**src/rtl/golden_nonce_uart_tx_if.sv**
```systemverilog
// Golden-nonce event bus from the miner core: a single-cycle valid pulse
// qualifying a 32-bit corrected nonce. There is no ready signal because the
// miner core cannot be stalled.
interface golden_nonce_uart_tx_if;
    logic        golden_valid;
    logic [31:0] golden_nonce;

    modport master (output golden_valid, output golden_nonce);
    modport slave  (input  golden_valid, input  golden_nonce);
endinterface

```
**src/rtl/golden_nonce_uart_tx.sv**
```systemverilog
// Golden-nonce reporter. Queues nonces from the miner core in a small FIFO and
// sends each one as a framed byte stream, LSB byte first, on an 8N1 UART line.
// When the FIFO is full and nothing leaves it that cycle, the incoming nonce is
// dropped, counted in drop_count (saturating) and flagged on the sticky overflow.
// Optional build macro GOLDEN_NONCE_HEADER_EN prefixes every frame with the
// sync byte 0xA5, making frames five bytes long instead of four.
module golden_nonce_uart_tx #(
    parameter int DEPTH        = 8,
    parameter int CLKS_PER_BIT = 434
) (
    input  logic                     hash_clk,
    input  logic                     rst_n,
    golden_nonce_uart_tx_if.slave    nonce_if,
    input  logic                     clr_overflow,
    output logic                     tx,
    output logic                     busy,
    output logic [$clog2(DEPTH):0]   fifo_level,
    output logic                     overflow,
    output logic [7:0]               drop_count
);

    localparam int PW = $clog2(DEPTH);
    localparam int LW = PW + 1;
    localparam int CW = $clog2(CLKS_PER_BIT);
`ifdef GOLDEN_NONCE_HEADER_EN
    localparam logic [2:0] LAST_BYTE = 3'd4;
`else
    localparam logic [2:0] LAST_BYTE = 3'd3;
`endif

    typedef enum logic [1:0] {IDLE, START, DATA, STOP} state_t;

    state_t          state_q;
    logic [CW-1:0]   baud_q;
    logic [2:0]      bit_idx_q;
    logic [2:0]      byte_idx_q;
    logic [31:0]     word_q;
    logic            tx_q;

    logic [31:0]     mem [DEPTH];
    logic [PW-1:0]   wr_ptr_q;
    logic [PW-1:0]   rd_ptr_q;
    logic [LW-1:0]   level_q;
    logic [LW-1:0]   level_d;
    logic            busy_q;
    logic            overflow_q;
    logic [7:0]      drop_q;

    logic            empty;
    logic            full;
    logic            baud_done;
    logic            frame_end;
    logic            pop;
    logic            push;
    logic            drop;
    logic            going_idle;
    logic [1:0]      byte_sel;
    logic [7:0]      cur_byte;

    assign empty      = (level_q == '0);
    assign full       = (level_q == LW'(DEPTH));
    assign baud_done  = (baud_q == CW'(CLKS_PER_BIT - 1));
    assign frame_end  = (state_q == STOP) && baud_done && (byte_idx_q == LAST_BYTE);
    // The head leaves the FIFO either from IDLE or straight out of the last
    // stop bit, so consecutive frames run with no idle gap.
    assign pop        = !empty && ((state_q == IDLE) || frame_end);
    // A full FIFO still accepts a nonce when the head is popped that same cycle.
    assign push       = nonce_if.golden_valid && (!full || pop);
    assign drop       = nonce_if.golden_valid && full && !pop;
    assign going_idle = empty && ((state_q == IDLE) || frame_end);

    // Next occupancy from the push/pop pair of this cycle.
    always_comb begin
        // NOTE: every combinational output gets a default first so no path leaves it unassigned (no latch).
        level_d = level_q;
        case ({push, pop})
            2'b10:   level_d = level_q + LW'(1);
            2'b01:   level_d = level_q - LW'(1);
            default: level_d = level_q;
        endcase
    end

    // Select the byte currently on the wire from the captured nonce.
    always_comb begin
`ifdef GOLDEN_NONCE_HEADER_EN
        byte_sel = 2'(byte_idx_q - 3'd1);
        cur_byte = (byte_idx_q == 3'd0) ? 8'hA5 : 8'(word_q >> {byte_sel, 3'b000});
`else
        byte_sel = byte_idx_q[1:0];
        cur_byte = 8'(word_q >> {byte_sel, 3'b000});
`endif
    end

    // FIFO storage write port.
    // NOTE: the storage array is not reset; the pointers and level define which entries are valid.
    always_ff @(posedge hash_clk) begin
        if (push) begin
            mem[wr_ptr_q] <= nonce_if.golden_nonce;
        end
    end

    // FIFO pointers, occupancy and the registered busy flag.
    // NOTE: sequential state uses non-blocking assignments so every register samples pre-edge values.
    always_ff @(posedge hash_clk or negedge rst_n) begin
        if (!rst_n) begin
            wr_ptr_q <= '0;
            rd_ptr_q <= '0;
            level_q  <= '0;
            busy_q   <= 1'b0;
        end else begin
            if (push) wr_ptr_q <= wr_ptr_q + PW'(1);
            if (pop)  rd_ptr_q <= rd_ptr_q + PW'(1);
            level_q <= level_d;
            busy_q  <= !going_idle || (level_d != '0);
        end
    end

    // Drop accounting; a drop in the same cycle as a clear wins.
    always_ff @(posedge hash_clk or negedge rst_n) begin
        if (!rst_n) begin
            overflow_q <= 1'b0;
            drop_q     <= 8'd0;
        end else if (drop) begin
            overflow_q <= 1'b1;
            if (clr_overflow)         drop_q <= 8'd1;
            else if (drop_q != 8'hFF) drop_q <= drop_q + 8'd1;
        end else if (clr_overflow) begin
            overflow_q <= 1'b0;
            drop_q     <= 8'd0;
        end
    end

    // UART framing FSM; tx is registered from the current state, so it trails the state by one cycle.
    always_ff @(posedge hash_clk or negedge rst_n) begin
        if (!rst_n) begin
            state_q    <= IDLE;
            baud_q     <= '0;
            bit_idx_q  <= '0;
            byte_idx_q <= '0;
            word_q     <= '0;
            tx_q       <= 1'b1;
        end else begin
            case (state_q)
                IDLE: begin
                    tx_q   <= 1'b1;
                    baud_q <= '0;
                    if (pop) begin
                        word_q     <= mem[rd_ptr_q];
                        byte_idx_q <= '0;
                        state_q    <= START;
                    end
                end
                START: begin
                    tx_q <= 1'b0;
                    if (baud_done) begin
                        baud_q    <= '0;
                        bit_idx_q <= '0;
                        state_q   <= DATA;
                    end else begin
                        baud_q <= baud_q + CW'(1);
                    end
                end
                DATA: begin
                    tx_q <= cur_byte[bit_idx_q];
                    if (baud_done) begin
                        baud_q <= '0;
                        if (bit_idx_q == 3'd7) state_q   <= STOP;
                        else                   bit_idx_q <= bit_idx_q + 3'd1;
                    end else begin
                        baud_q <= baud_q + CW'(1);
                    end
                end
                STOP: begin
                    tx_q <= 1'b1;
                    if (baud_done) begin
                        baud_q <= '0;
                        if (byte_idx_q != LAST_BYTE) begin
                            byte_idx_q <= byte_idx_q + 3'd1;
                            state_q    <= START;
                        end else if (pop) begin
                            word_q     <= mem[rd_ptr_q];
                            byte_idx_q <= '0;
                            state_q    <= START;
                        end else begin
                            state_q <= IDLE;
                        end
                    end else begin
                        baud_q <= baud_q + CW'(1);
                    end
                end
                default: state_q <= IDLE;
            endcase
        end
    end

    assign tx         = tx_q;
    assign busy       = busy_q;
    assign fifo_level = level_q;
    assign overflow   = overflow_q;
    assign drop_count = drop_q;

endmodule

```
**src/flat_wrapper.sv**
```systemverilog
// flat-port wrapper written by rule: the top's interface ports become plain ports
module golden_nonce_uart_tx_flat 
#(
    parameter int DEPTH        = 8,
    parameter int CLKS_PER_BIT = 434
)
  (hash_clk, rst_n, clr_overflow, tx, busy, fifo_level, overflow, drop_count, nonce_if_golden_valid, nonce_if_golden_nonce);
  golden_nonce_uart_tx_if nonce_if_i ();
  input  logic hash_clk;
  input  logic rst_n;
  input  logic clr_overflow;
  output logic tx;
  output logic busy;
  output logic [$clog2(DEPTH):0] fifo_level;
  output logic overflow;
  output logic [7:0] drop_count;
  input wire logic [$bits(nonce_if_i.golden_valid)-1:0] nonce_if_golden_valid;
  input wire logic [$bits(nonce_if_i.golden_nonce)-1:0] nonce_if_golden_nonce;
  assign nonce_if_i.golden_valid = nonce_if_golden_valid;
  assign nonce_if_i.golden_nonce = nonce_if_golden_nonce;
  golden_nonce_uart_tx #(.DEPTH(DEPTH), .CLKS_PER_BIT(CLKS_PER_BIT)) u_core (.hash_clk(hash_clk), .rst_n(rst_n), .nonce_if(nonce_if_i), .clr_overflow(clr_overflow), .tx(tx), .busy(busy), .fifo_level(fifo_level), .overflow(overflow), .drop_count(drop_count));
endmodule
```
**config.mk**
```make
export PLATFORM = ihp-sg13g2
export DESIGN_NAME = golden_nonce_uart_tx_flat
export DESIGN_NICKNAME = d
export VERILOG_FILES = /design/src/rtl/golden_nonce_uart_tx_if.sv /design/src/rtl/golden_nonce_uart_tx.sv /design/src/flat_wrapper.sv
export SDC_FILE = /design/constraint.sdc
export NUM_CORES = 1
export LEC_CHECK = 0
export BUFFER_PORTS_ARGS = -buffer_cell sg13g2_buf_2
export CORE_MARGIN = 24
export CORE_UTILIZATION = 61
export CTS_CLUSTER_DIAMETER = 60
export DETAILED_ROUTE_END_ITERATION = 8
export PLACE_DENSITY = 0.81
export SYNTH_ARGS = -nofsm -noshare
export SYNTH_HDL_FRONTEND = slang
export SYNTH_SLANG_ARGS = --single-unit
```
**constraint.sdc**
```tcl
create_clock -name hash_clk -period 1.9 [get_ports hash_clk]
set_input_delay 0.19 -clock hash_clk [delete_from_list [all_inputs] [get_ports hash_clk]]
set_output_delay 0.19 -clock hash_clk [all_outputs]
set_load 0.005 [all_outputs]
```
# Yosys cells after proc, flatten, opt, wreduce, memory -nomap -nowiden
# Memories as Yosys holds them, arrays and structs flattened.
# Index checks and enable logic that the tools add are counted.
# Widths: inputs -> output; s select.
# op_classes
reduce_logical,28
mux,34
add_sub_neg,8
n_eq_ne,18
order_cmp,1
shifts,1
# ops
cell,count
$mux 32,3
$pmux 32 s2,1
$mux 8,4
$shr 32x5->8,1
$mux 3,6
$pmux 9 s2,1
$add 3x1->3 const B,4
$mux 2,6
$pmux 3 s2,2
$ne 2x1->1 const B,5
$add 9x1->9 const B,1
$eq 9x9->1 const B,1
$mux 9,1
$add 8x1->8 const B,1
$ne 8x8->1 const B,1
$pmux 2 s4,1
$pmux 4 s2,1
$reduce_bool 2->1,4
$logic_and 1x1->1,7
$eq 2x2->1 const B,3
$mux 1,6
$reduce_and 5->1,1
$add 4x1->4 const B,1
$eq 2x1->1 const B,2
19 further kinds,26
# word_totals
memories,1
output_inout_bits,15
ram_bits,256
wordCells,103
input_bits,36
reg_bits,70
# memory_table
memory,depth,width,rd,rd_clocked_by_memory_dff,write_ports,line_no,rtl
u_core.mem,8,32,1,0,1,golden_nonce_uart_tx.sv:40,logic [31:0] mem [DEPTH];

# Depth between registers and ports, before layout
# Gate-level depths: netlist of the first run.
# logic_depth
depth_word,11
depth_mapped,9

# Worst setup path before layout of the first run
# No wires, ideal clock.
# synth_path
path_type,flip-flop to flip-flop
startpoint,register u_core.byte_idx_q[0]
endpoint,memory u_core.mem[1][0]
path_stages_with_launch,9
period_less_slack_ps,1571
setup_ps,122
slack_ps,329
t_arrival_ps,1449
cell_sequence,dfrbpq_1 buf_8 nand4_1 nor2_2 a21oi_2 buf_8 nor4_2 buf_8 mux2_1
# synth_via
elab_chain_len,8
# synth_rtl
element,line_no,rtl
"start, declared",golden_nonce_uart_tx.sv:36,logic [2:0] byte_idx_q;
"start signal, assigned",golden_nonce_uart_tx.sv:178,byte_idx_q <= byte_idx_q + 3'd1;
$eq 3x2->1,golden_nonce_uart_tx.sv:63,assign frame_end = (state_q == STOP) && baud_done && (byte_idx_q == LAST_BYTE);
$logic_and 1x1->1,golden_nonce_uart_tx.sv:63,
$logic_or 1x1->1,golden_nonce_uart_tx.sv:66,assign pop = !empty && ((state_q == IDLE) || frame_end);
$logic_and 1x1->1,golden_nonce_uart_tx.sv:66,
$logic_or 1x1->1,golden_nonce_uart_tx.sv:68,assign push = nonce_if.golden_valid && (!full || pop);
$logic_and 1x1->1,golden_nonce_uart_tx.sv:68,
$mux 1,golden_nonce_uart_tx.sv:97,if (push) begin
$mux 1 (not written as such),golden_nonce_uart_tx.sv:98,mem[wr_ptr_q] <= nonce_if.golden_nonce;
"end, declared",golden_nonce_uart_tx.sv:40,
# No other way between the ends.

# Worst setup path in the final report of the first run
# layout_path
startpoint,register u_core.state_q[0]
endpoint,memory u_core.mem[3][5]
# layout_via
elab_chain_len,9
# layout_rtl
element,line_no,rtl
"start, declared",golden_nonce_uart_tx.sv:33,state_t state_q;
"start signal, assigned",golden_nonce_uart_tx.sv:136,state_q <= IDLE;
"start signal, assigned",golden_nonce_uart_tx.sv:150,state_q <= START;
"start signal, assigned",golden_nonce_uart_tx.sv:158,state_q <= DATA;
$eq 2x2->1,golden_nonce_uart_tx.sv:63,
$logic_and 1x1->1 (2 in a row),golden_nonce_uart_tx.sv:63,
$logic_or 1x1->1 (*),golden_nonce_uart_tx.sv:66,
$logic_and 1x1->1 (*),golden_nonce_uart_tx.sv:66,
$logic_or 1x1->1 (*),golden_nonce_uart_tx.sv:68,
$logic_and 1x1->1 (*),golden_nonce_uart_tx.sv:68,
$mux 1 (*),golden_nonce_uart_tx.sv:97,
$mux 1 (not written as such) (*),golden_nonce_uart_tx.sv:98,
# Every way passes the cells marked *; elsewhere a longest branch is shown, timed or not.

==> flow_summary.yaml, run 1 <==
setup_path:
  slowest_stage: "dfrbpq_1"
  worstPathRequired_ns: 2.10
  endpoint_kind: "register"
  rrSetupSlack_ns: 0.08
  critPathKind: "register to register"
  start_kind: "register"
  cp_cell_sequence: "nand4_1 -> nor2_2 -> a21oi_2 -> buf_1 -> nor3_1 -> buf_1 -> buf_2 -> mux2_1"
  critical_path_arrival_ns: 2.02
  cpMostUsedCell: "buf_1"
  max_stage_delay_ns: 0.23
  path_max_fanout: 7
clocking:
  clock_path_buffers: 3
  cts_buffers: 51
  clk_latency_ns: 0.32
  cts_root_buffer: "buf_8"
  cts.sinks: 326
  h-tree-depth: 3
  path_clk_slew_ns: 0.03
  cts_tree: "built"
timing:
  drv_slew: 0
  fmax_mhz: 549
  relSlewSlack_pct: 86.2
  finalHoldViolCount: 0
  setup_viol: 0
  drv_fanout: 0
  skew_ns: 0.00705
  grt_setup_unrepaired: "true"
  final.min_clock_period_ns: 1.82
  tightest_slew_ns: 0.347
  post-route-period-util_pct: 95.8
logic_synthesis:
  synth_area_mm2: 0.0276
  yosysTopAreaCell: "dfrbpq_1"
  synth_top_area_share_pct: 57.9
  avgSynthCellArea_um2: 26.7
  synthDistinctLibCells: 34
  synth-seq-cells: 326
  synth_common_cells: "mux2_1 (333), dfrbpq_1 (326), buf_1 (75)"
  ys_seq_area_share_pct: 57.9
  synth_cells: 1033
  synth_warnings: 1
  synth_area_leaders: "dfrbpq_1 (58%), mux2_1 (22%), mux4_1 (9.7%), buf_1 (2.0%), buf_2 (0.82%)"
  synth.most_common_cell: "mux2_1"
  ys.flop_type: "dfrbpq_1"
drt:
  first_pass_iters: 4
  first_iter_violations: 355
  wirelength_mm: 43.4
  antenna_left: 0
  drc: 0
  via_per_inst: 6.14
  routedWlPerCell_um: 30.9
  num_vias: 8627
cells_and_area:
  fill_cells: 1661
  register_area_mm2: 0.0160
  num_antenna_cells: 0
  utilization_pct: 73.2
  nets: 1430
  fin_area_mm2: 0.0323
  multi_input_area_mm2: 0.0106
  drive_gt1_share_pct: 12.0
  area_delta_synth_final_pct: 17.2
grt:
  antenna_found_initial: 0
  grt_pass1_wl_mm: 67.4
  grt_pass1_vias: 9474
  grt_max_degree: 9
  track_usage_pct: 8.37
  overflow: 0
placed_design:
  routabilityCongestion: 0.481
  dp.final_hpwl_mm: 31.9
  port_buffers: 50
  placedInstanceArea_mm2: 0.0298
min_path:
  worstHoldPathType: "input pin to async pin"
floorplanning:
  io_pins: 51
  core_mm2: 0.0442
  dieArea_mm2: 0.0680
  dieHeight_um: 261
  start_util_pct: 62.4
  num_rows: 55
  die_x_um: 261
  tap_cells: 0
power_and_ir_drop:
  p_per_area_mw_per_mm2: 733
  ir_drop_uv: 6760
  p_leak_nw: 1010
outcome:
  status: "completed"
run:
  drv_cap: 0
## metrics by stage
stage	worst slack (ns)	std cells	setup TNS [ns]	power (mW)	hold slack, ns
after detailed placement	0.0438	1337	0	17.7	0.288
after global placement	0.165	1337	0	17.5	0.284
after CTS	0.0279	1402	0	23.8	0.0963
final	0.0797	1405	0	23.7	0.116
after floorplan	0.329	1288	0	16.7	0.277
after global routing	-0.0141	1405	-0.107	24.5	0.0919
## cells by family after synthesis
kind of cell	Yosys count	synth area share, %
xor+xnor	15	0.789
flops	326	57.9
buf+inv	122	3.82
simple gates	122	4.33
compound gates	44	1.61
other cells	1	0.0263
mux	403	31.6
## metal layers
metal,vias up,GRT usage (%),wire length (um)
Metal5,-,0,17
Metal4,5,0,492
Metal3,117,13.6,19300
Metal2,3939,20.6,23600
Metal1,4566,-,-
## critical path, delay by kind of cell (launching register included)
kind | cells | cell delay [ns]
mux | 1 | 0.20
simple gates | 3 | 0.55
flops | 1 | 0.23
compound gates | 1 | 0.19
buf+inv | 3 | 0.53
## final timing paths
path,startpoint,end,depth (start not counted)
min reg2reg,u_core.overflow,u_core.overflow,2
min in group hash_clk,nonce_if_golden_nonce[4],u_core.mem[0][4],2
max in group asynchronous,rst_n,u_core.bit_idx_q[0],3
max reg2reg,u_core.state_q[0],u_core.mem[3][5],8
min,rst_n,u_core.baud_q[1],1
max,u_core.state_q[0],u_core.mem[3][5],8
## sequential cells by signal, indices dropped and copies added, names as in the netlist
| signal | count |
|---|---|
| u_core.wr_ptr_q | 3 |
| u_core.word_q | 32 |
| u_core.rd_ptr_q | 3 |
| u_core.baud_q | 9 |
| u_core.state_q | 2 |
| u_core.busy | 1 |
| u_core.fifo_level | 4 |
| u_core.bit_idx_q | 3 |
| u_core.drop_count | 8 |
| u_core.mem | 256 |
| u_core.tx | 1 |
| u_core.byte_idx_q | 3 |
| u_core.overflow | 1 |
## cell type report
type                    instances  area share, %
clock inverters                 6          0.107
flip-flops and latches        326           49.4
clock buffers                  58           7.46
tie cells                     256           5.74
repair buffers                162           4.42
inverters                      13          0.219
multi-input cells             584           32.7
## report_power, final
group,switching [mW],total (mW),internal [mW]
clock,1.99,6.04,4.04
combinational,1.18,3.62,2.44
sequential,0.994,14.1,13.1
## cell usage in the layout, fill, tap and decap left out, types with 4 or more instances in the layout
cell	synthesis	final
inv_1	13	18
and4_1	4	4
xor2_1	6	6
dfrbpq_1	326	326
nor4_2	5	5
nor3_1	11	11
nand4_1	9	9
buf_1	75	63
nand2_1	12	12
buf_2	25	91
xnor2_1	9	9
nor2_1	28	28
nor2b_1	8	8
mux2_1	333	333
tiehi	1	256
buf_16	0	48
o21ai_1	18	18
a22oi_1	4	4
a21oi_1	14	14
nand3_1	13	13
mux4_1	70	70
buf_8	9	13
buf_4	0	4
nand2b_1	8	8
and2_1	6	6
## what timing repair did
action | 4_1_cts | 5_1_grt
setup endpoints to repair | 0 | 49
setup buffers | 0 | 3
hold buffers | 1 | 0
gates resized for setup | 0 | 2
endpoints found under the hold margin | 1 | 0
No activity file was read; power rests on OpenSTA's default activity.
==> run 2: changes to the inputs <==
--- a/config.mk
+++ b/config.mk
@@ -10,7 +10,7 @@
 export CORE_UTILIZATION = 61
 export CTS_CLUSTER_DIAMETER = 60
 export DETAILED_ROUTE_END_ITERATION = 8
-export PLACE_DENSITY = 0.81
+export PLACE_DENSITY_LB_ADDON = 0.15
 export SYNTH_ARGS = -nofsm -noshare
 export SYNTH_HDL_FRONTEND = slang
 export SYNTH_SLANG_ARGS = --single-unit
==> run 2 against run 1 <==
Clock skew about the same; flip-flop and latch count is the same; critical path depth decreased by 1; cell count increased by 0.14%; worst hold slack got worse by 0.084 ns.
==> flow_summary.yaml, run 2 (synthesis results as in run 1) <==
floorplanning:
  start_util_pct: 62.4
  io_pins: 51
  tap_cells: 0
  dieHeight_um: 261
  die_x_um: 261
  core_mm2: 0.0442
  num_rows: 55
  dieArea_mm2: 0.0680
grt:
  grt_pass1_vias: 9716
  grt_max_degree: 9
  overflow: 0
  grt_pass1_wl_mm: 68.2
  track_usage_pct: 8.44
  antenna_found_initial: 0
cells_and_area:
  final_cells: 1407
  num_antenna_cells: 0
  fill_cells: 1688
  drive_gt1_share_pct: 11.8
  final_common_cell: "mux2_1"
  area_delta_synth_final_pct: 17.5
  utilization_pct: 73.4
  layout_common_cells: "mux2_1 (333), dfrbpq_1 (326), tiehi (256)"
  fin_area_mm2: 0.0324
  nets: 1432
  largest_reg_flops: 256
  top_regs: "u_core.mem (256), u_core.word_q (32), u_core.baud_q (9)"
  top_register: "u_core.mem"
setup_path:
  cpMostUsedCell: "nor4_2"
  timing.rr.start: "u_core.baud_q[0]"
  r2r_end: "u_core.mem[2][11]"
  max_stage_delay_ns: 0.25
  worstPathRequired_ns: 2.09
  endpoint_kind: "register"
  slowest_stage: "nor4_2"
  start_kind: "register"
  rrSetupSlack_ns: 0.14
  critical_path_arrival_ns: 1.95
  path_max_fanout: 8
  critPathKind: "register to register"
  cp-startpoint: "u_core.baud_q[0]"
  cp_cell_sequence: "nand3b_1 -> nor4_2 -> a21oi_2 -> nor4_2 -> buf_4 -> buf_2 -> mux2_1"
  critPathCapture: "u_core.mem[2][11]"
  rr_worst_depth: 7
min_path:
  worstHoldPathType: "input pin to register"
timing:
  drv_slew: 0
  hold_slack_ns: 0.0322
  setup_viol: 0
  grt_setup_unrepaired: "false"
  fin_ws_ns: 0.144
  final.min_clock_period_ns: 1.76
  tightest_slew_ns: 0.420
  relSlewSlack_pct: 83.3
  post-route-period-util_pct: 92.4
  fmax_mhz: 569
  setup_tns_ns: 0
  skew_ns: 0.00752
  finalHoldViolCount: 0
  drv_fanout: 0
drt:
  routedWlPerCell_um: 31.0
  via_per_inst: 6.14
  wl_metal2_mm: 23.0
  drc: 0
  first_iter_violations: 314
  num_vias: 8640
  wl_metal4_um: 652
  antenna_left: 0
  wl_metal3_mm: 20.0
  wirelength_mm: 43.7
  first_pass_iters: 4
clocking:
  clock_path_buffers: 3
  cts_setup_buffers: 0
  h-tree-depth: 3
  path_clk_slew_ns: 0.03
  cts_buffers: 52
  cts.sinks: 326
  clk_latency_ns: 0.32
  cts_root_buffer: "buf_8"
  cts_tree: "built"
placed_design:
  dp.final_hpwl_mm: 31.5
  routabilityCongestion: 0.498
  dp_cells: 1342
  port_buffers: 50
  placedInstanceArea_mm2: 0.0299
  dp_slack_ns: 0.124
power_and_ir_drop:
  p_clk_share_pct: 25.9
  finalPower_mw: 23.8
  intPower_mw: 19.7
  ir_drop_uv: 9420
  p_per_area_mw_per_mm2: 735
  p_switching_mw: 4.17
  swShare_pct: 17.5
  power_frac_comb_pct: 15.2
  p_leak_nw: 995
  seqPwrFrac_pct: 58.9
run:
  drv_cap: 0
outcome:
  status: "completed"
==> run 2: changes by cell type in the layout (fill, tap and decap cells not counted), sizes merged <==
cell,previous run,this run
buf,219,223
dlygate4sd3,1,0
inv,19,18
==> run 2: metal layers <==
| metal | vias to the layer above | track usage [%] | part of all wire (%) |
|---|---|---|---|
| Metal5 | - | 0 | 0.057 |
| Metal2 | 3963 | 20.4 | 53 |
| Metal4 | 3 | 0 | 1.5 |
| Metal3 | 98 | 14.0 | 46 |
| Metal1 | 4576 | - | - |
==> run 2: area by class of cell <==
cell class,count,area [um^2],area share (%)
sequential,326,16000,49.2
multi-input combinational,584,10600,32.6
clock buffer,60,2480,7.65
tie,256,1860,5.73
timing repair buffer,163,1450,4.47
inverter,13,70.8,0.218
clock inverter,5,30.8,0.0951
==> run 2: power by group through the flow <==
stage	Combinational, mW	Sequential [mW]	Clock (mW)
CTS	3.64	14.1	6.23
floorplan	3.04	13.7	0
global route	3.94	14.3	6.48
finish	3.61	14.0	6.18
detailed placement	3.60	14.1	0
global placement	3.50	14.1	0
==> run 2: what timing repair did <==
action / in CTS / in global routing
endpoints found under the hold margin: 0 / 0
hold buffers: 0 / 0
gates resized for setup: 0 / 3
setup endpoints to repair: 0 / 16
==> run 2: how the worst min path moves through the flow <==
stage | start | slack, ns | end | cells after the start
3_3_place_gp | u_core.overflow | 0.28 | u_core.overflow | 2
2_1_floorplan | u_core.overflow | 0.28 | u_core.overflow | 2
5_1_grt | clr_overflow | 0.003 | u_core.drop_count[7] | 2
4_1_cts | clr_overflow | 0.007 | u_core.drop_count[7] | 2
6_report | clr_overflow | 0.03 | u_core.drop_count[7] | 2
3_5_place_dp | u_core.overflow | 0.28 | u_core.overflow | 2
==> run 2: critical path, delay by kind of cell (launching register included) <==
| family | cells | cell delay (ns) |
|---|---|---|
| AO/OA/AOI/OAI | 1 | 0.21 |
| buffers and inverters | 2 | 0.43 |
| flip-flops | 1 | 0.24 |
| multiplexers | 1 | 0.20 |
| AND/OR/NAND/NOR | 3 | 0.56 |
==> run 3: changes to the inputs <==
--- a/config.mk
+++ b/config.mk
@@ -11,6 +11,8 @@
 export CTS_CLUSTER_DIAMETER = 60
 export DETAILED_ROUTE_END_ITERATION = 8
 export PLACE_DENSITY_LB_ADDON = 0.15
+export REMOVE_ABC_BUFFERS = 1
+export SLEW_MARGIN = 5
 export SYNTH_ARGS = -nofsm -noshare
 export SYNTH_HDL_FRONTEND = slang
 export SYNTH_SLANG_ARGS = --single-unit
==> run 3 against run 2 <==
Via count down 0.45%; non-clock buffer count is 12 higher; die area is the same; global-route usage is 0.080 points lower; register-to-register slack hardly changed; core utilization grew 0.11 points; routed wire length is 1.4% lower; first-iteration DRC count grew 11%; maximum frequency is 0.63% higher; critical path depth up 1; clock skew is 0.0012 ns lower; critical path type unchanged.
==> flow_summary.yaml, run 3 (synthesis results as in run 1) <==
power_and_ir_drop:
  p_leak_nw: 991
  ir_drop_uv: 10700
  p_per_area_mw_per_mm2: 733
drt:
  first_iter_violations: 348
  antenna_left: 0
  routedWlPerCell_um: 30.3
  drc: 0
  first_pass_iters: 4
  wirelength_mm: 43.1
  via_per_inst: 6.06
  num_vias: 8601
cells_and_area:
  final_cells: 1419
  top_regs: "u_core.mem (256), u_core.word_q (32), u_core.baud_q (9)"
  num_antenna_cells: 0
  layout_common_cells: "mux2_1 (333), dfrbpq_1 (326), tiehi (256)"
  nets: 1444
  area_delta_synth_final_pct: 17.7
  fin_area_mm2: 0.0325
  drive_gt1_share_pct: 11.7
  top_register: "u_core.mem"
  final_common_cell: "mux2_1"
  largest_reg_flops: 256
timing:
  setup_viol: 0
  post-route-period-util_pct: 91.9
  drv_fanout: 0
  skew_ns: 0.00627
  tightest_slew_ns: 0.331
  finalHoldViolCount: 0
  setup_tns_ns: 0
  hold_slack_ns: 0.0327
  fmax_mhz: 573
  relSlewSlack_pct: 86.8
  final.min_clock_period_ns: 1.75
  fin_ws_ns: 0.155
  grt_setup_unrepaired: "false"
  drv_slew: 0
grt:
  track_usage_pct: 8.36
  grt_pass1_vias: 9631
  antenna_found_initial: 0
  grt_max_degree: 9
  overflow: 0
  grt_pass1_wl_mm: 67.8
min_path:
  hold_start: "clr_overflow"
  hold_end: "u_core.drop_count[7]"
  worstHoldPathType: "input pin to register"
  worstHoldPathCells: 2
clocking:
  cts_buffers: 52
  cts_hold_buf: 0
  cts_root_buffer: "buf_8"
  h-tree-depth: 3
  cts.sinks: 326
  path_clk_slew_ns: 0.02
  clock_path_buffers: 3
  cts_setup_buffers: 0
  clk_latency_ns: 0.32
  cts_tree: "built"
floorplanning:
  start_util_pct: 62.4
  tap_cells: 0
  io_pins: 51
  die_x_um: 261
  dieArea_mm2: 0.0680
  dieHeight_um: 261
  num_rows: 55
  core_mm2: 0.0442
placed_design:
  routabilityCongestion: 0.502
  port_buffers: 50
  dp.final_hpwl_mm: 31.7
  dp_slack_ns: 0.168
  placedInstanceArea_mm2: 0.0300
  dp_cells: 1354
setup_path:
  cp-startpoint: "u_core.baud_q[0]"
  critical_path_arrival_ns: 1.94
  r2r_end: "u_core.mem[4][8]"
  rrSetupSlack_ns: 0.15
  path_max_fanout: 7
  endpoint_kind: "register"
  critPathKind: "register to register"
  timing.rr.start: "u_core.baud_q[0]"
  start_kind: "register"
  rr_worst_depth: 8
  worstPathRequired_ns: 2.09
run:
  drv_cap: 0
outcome:
  status: "completed"
[run 3: layout make-up]
class / instances / area, um^2
clock buffer: 58 / 2430
clock inverter: 7 / 47.2
fill: 1699 / 11700
inverter: 13 / 70.8
multi-input combinational: 584 / 10600
sequential: 326 / 16000
tie: 256 / 1860
timing repair buffer: 175 / 1530
[run 3: per-layer routing]
metal / vias up / global-route usage (%) / routed length [um]
Metal5: - / 0 / 0
Metal4: 0 / 0 / 391
Metal3: 72 / 14.0 / 19800
Metal2: 3918 / 20.0 / 22900
Metal1: 4611 / - / -
[run 3: repair_timing]
action,CTS,global route
gates resized for setup,0,3
setup endpoints to repair,0,12
hold endpoints to repair,0,0
[run 3: report_power, final]
| group | switching (mW) | total, mW | internal [mW] |
|---|---|---|---|
| Combinational | 1.18 | 3.64 | 2.46 |
| Sequential | 0.975 | 14.0 | 13.1 |
| Clock | 2.02 | 6.11 | 4.09 |
| Total | 4.18 | 23.8 | 19.6 |
[run 3: worst max-delay path: stages (launching register included)]
cell and delay, ns:
dfrbpq_1 0.24, nand3b_1 0.14, nor4_2 0.17, a21oi_2 0.21, buf_1 0.16, nor3_2 0.21
buf_2 0.21, buf_8 0.12, mux2_1 0.16
[run 3: stage by stage]
step	power, mW	util, %
detailed placement	17.7	67.9
global placement	17.6	67.9
floorplan	16.7	-
CTS	23.9	73.5
global route	24.6	73.5
finish	23.8	73.5
[run 3: how the worst max path moves through the flow]
stage | endpoint | slack (ns) | cells past startpoint
floorplan | u_core.mem[3][0] | -1.17 | 5
global placement | u_core.mem[1][22] | 0.20 | 7
detailed placement | u_core.mem[3][24] | 0.17 | 7
CTS | u_core.mem[3][24] | 0.15 | 7
global route | u_core.mem[5][7] | 0.001 | 8
finish | u_core.mem[4][8] | 0.15 | 8
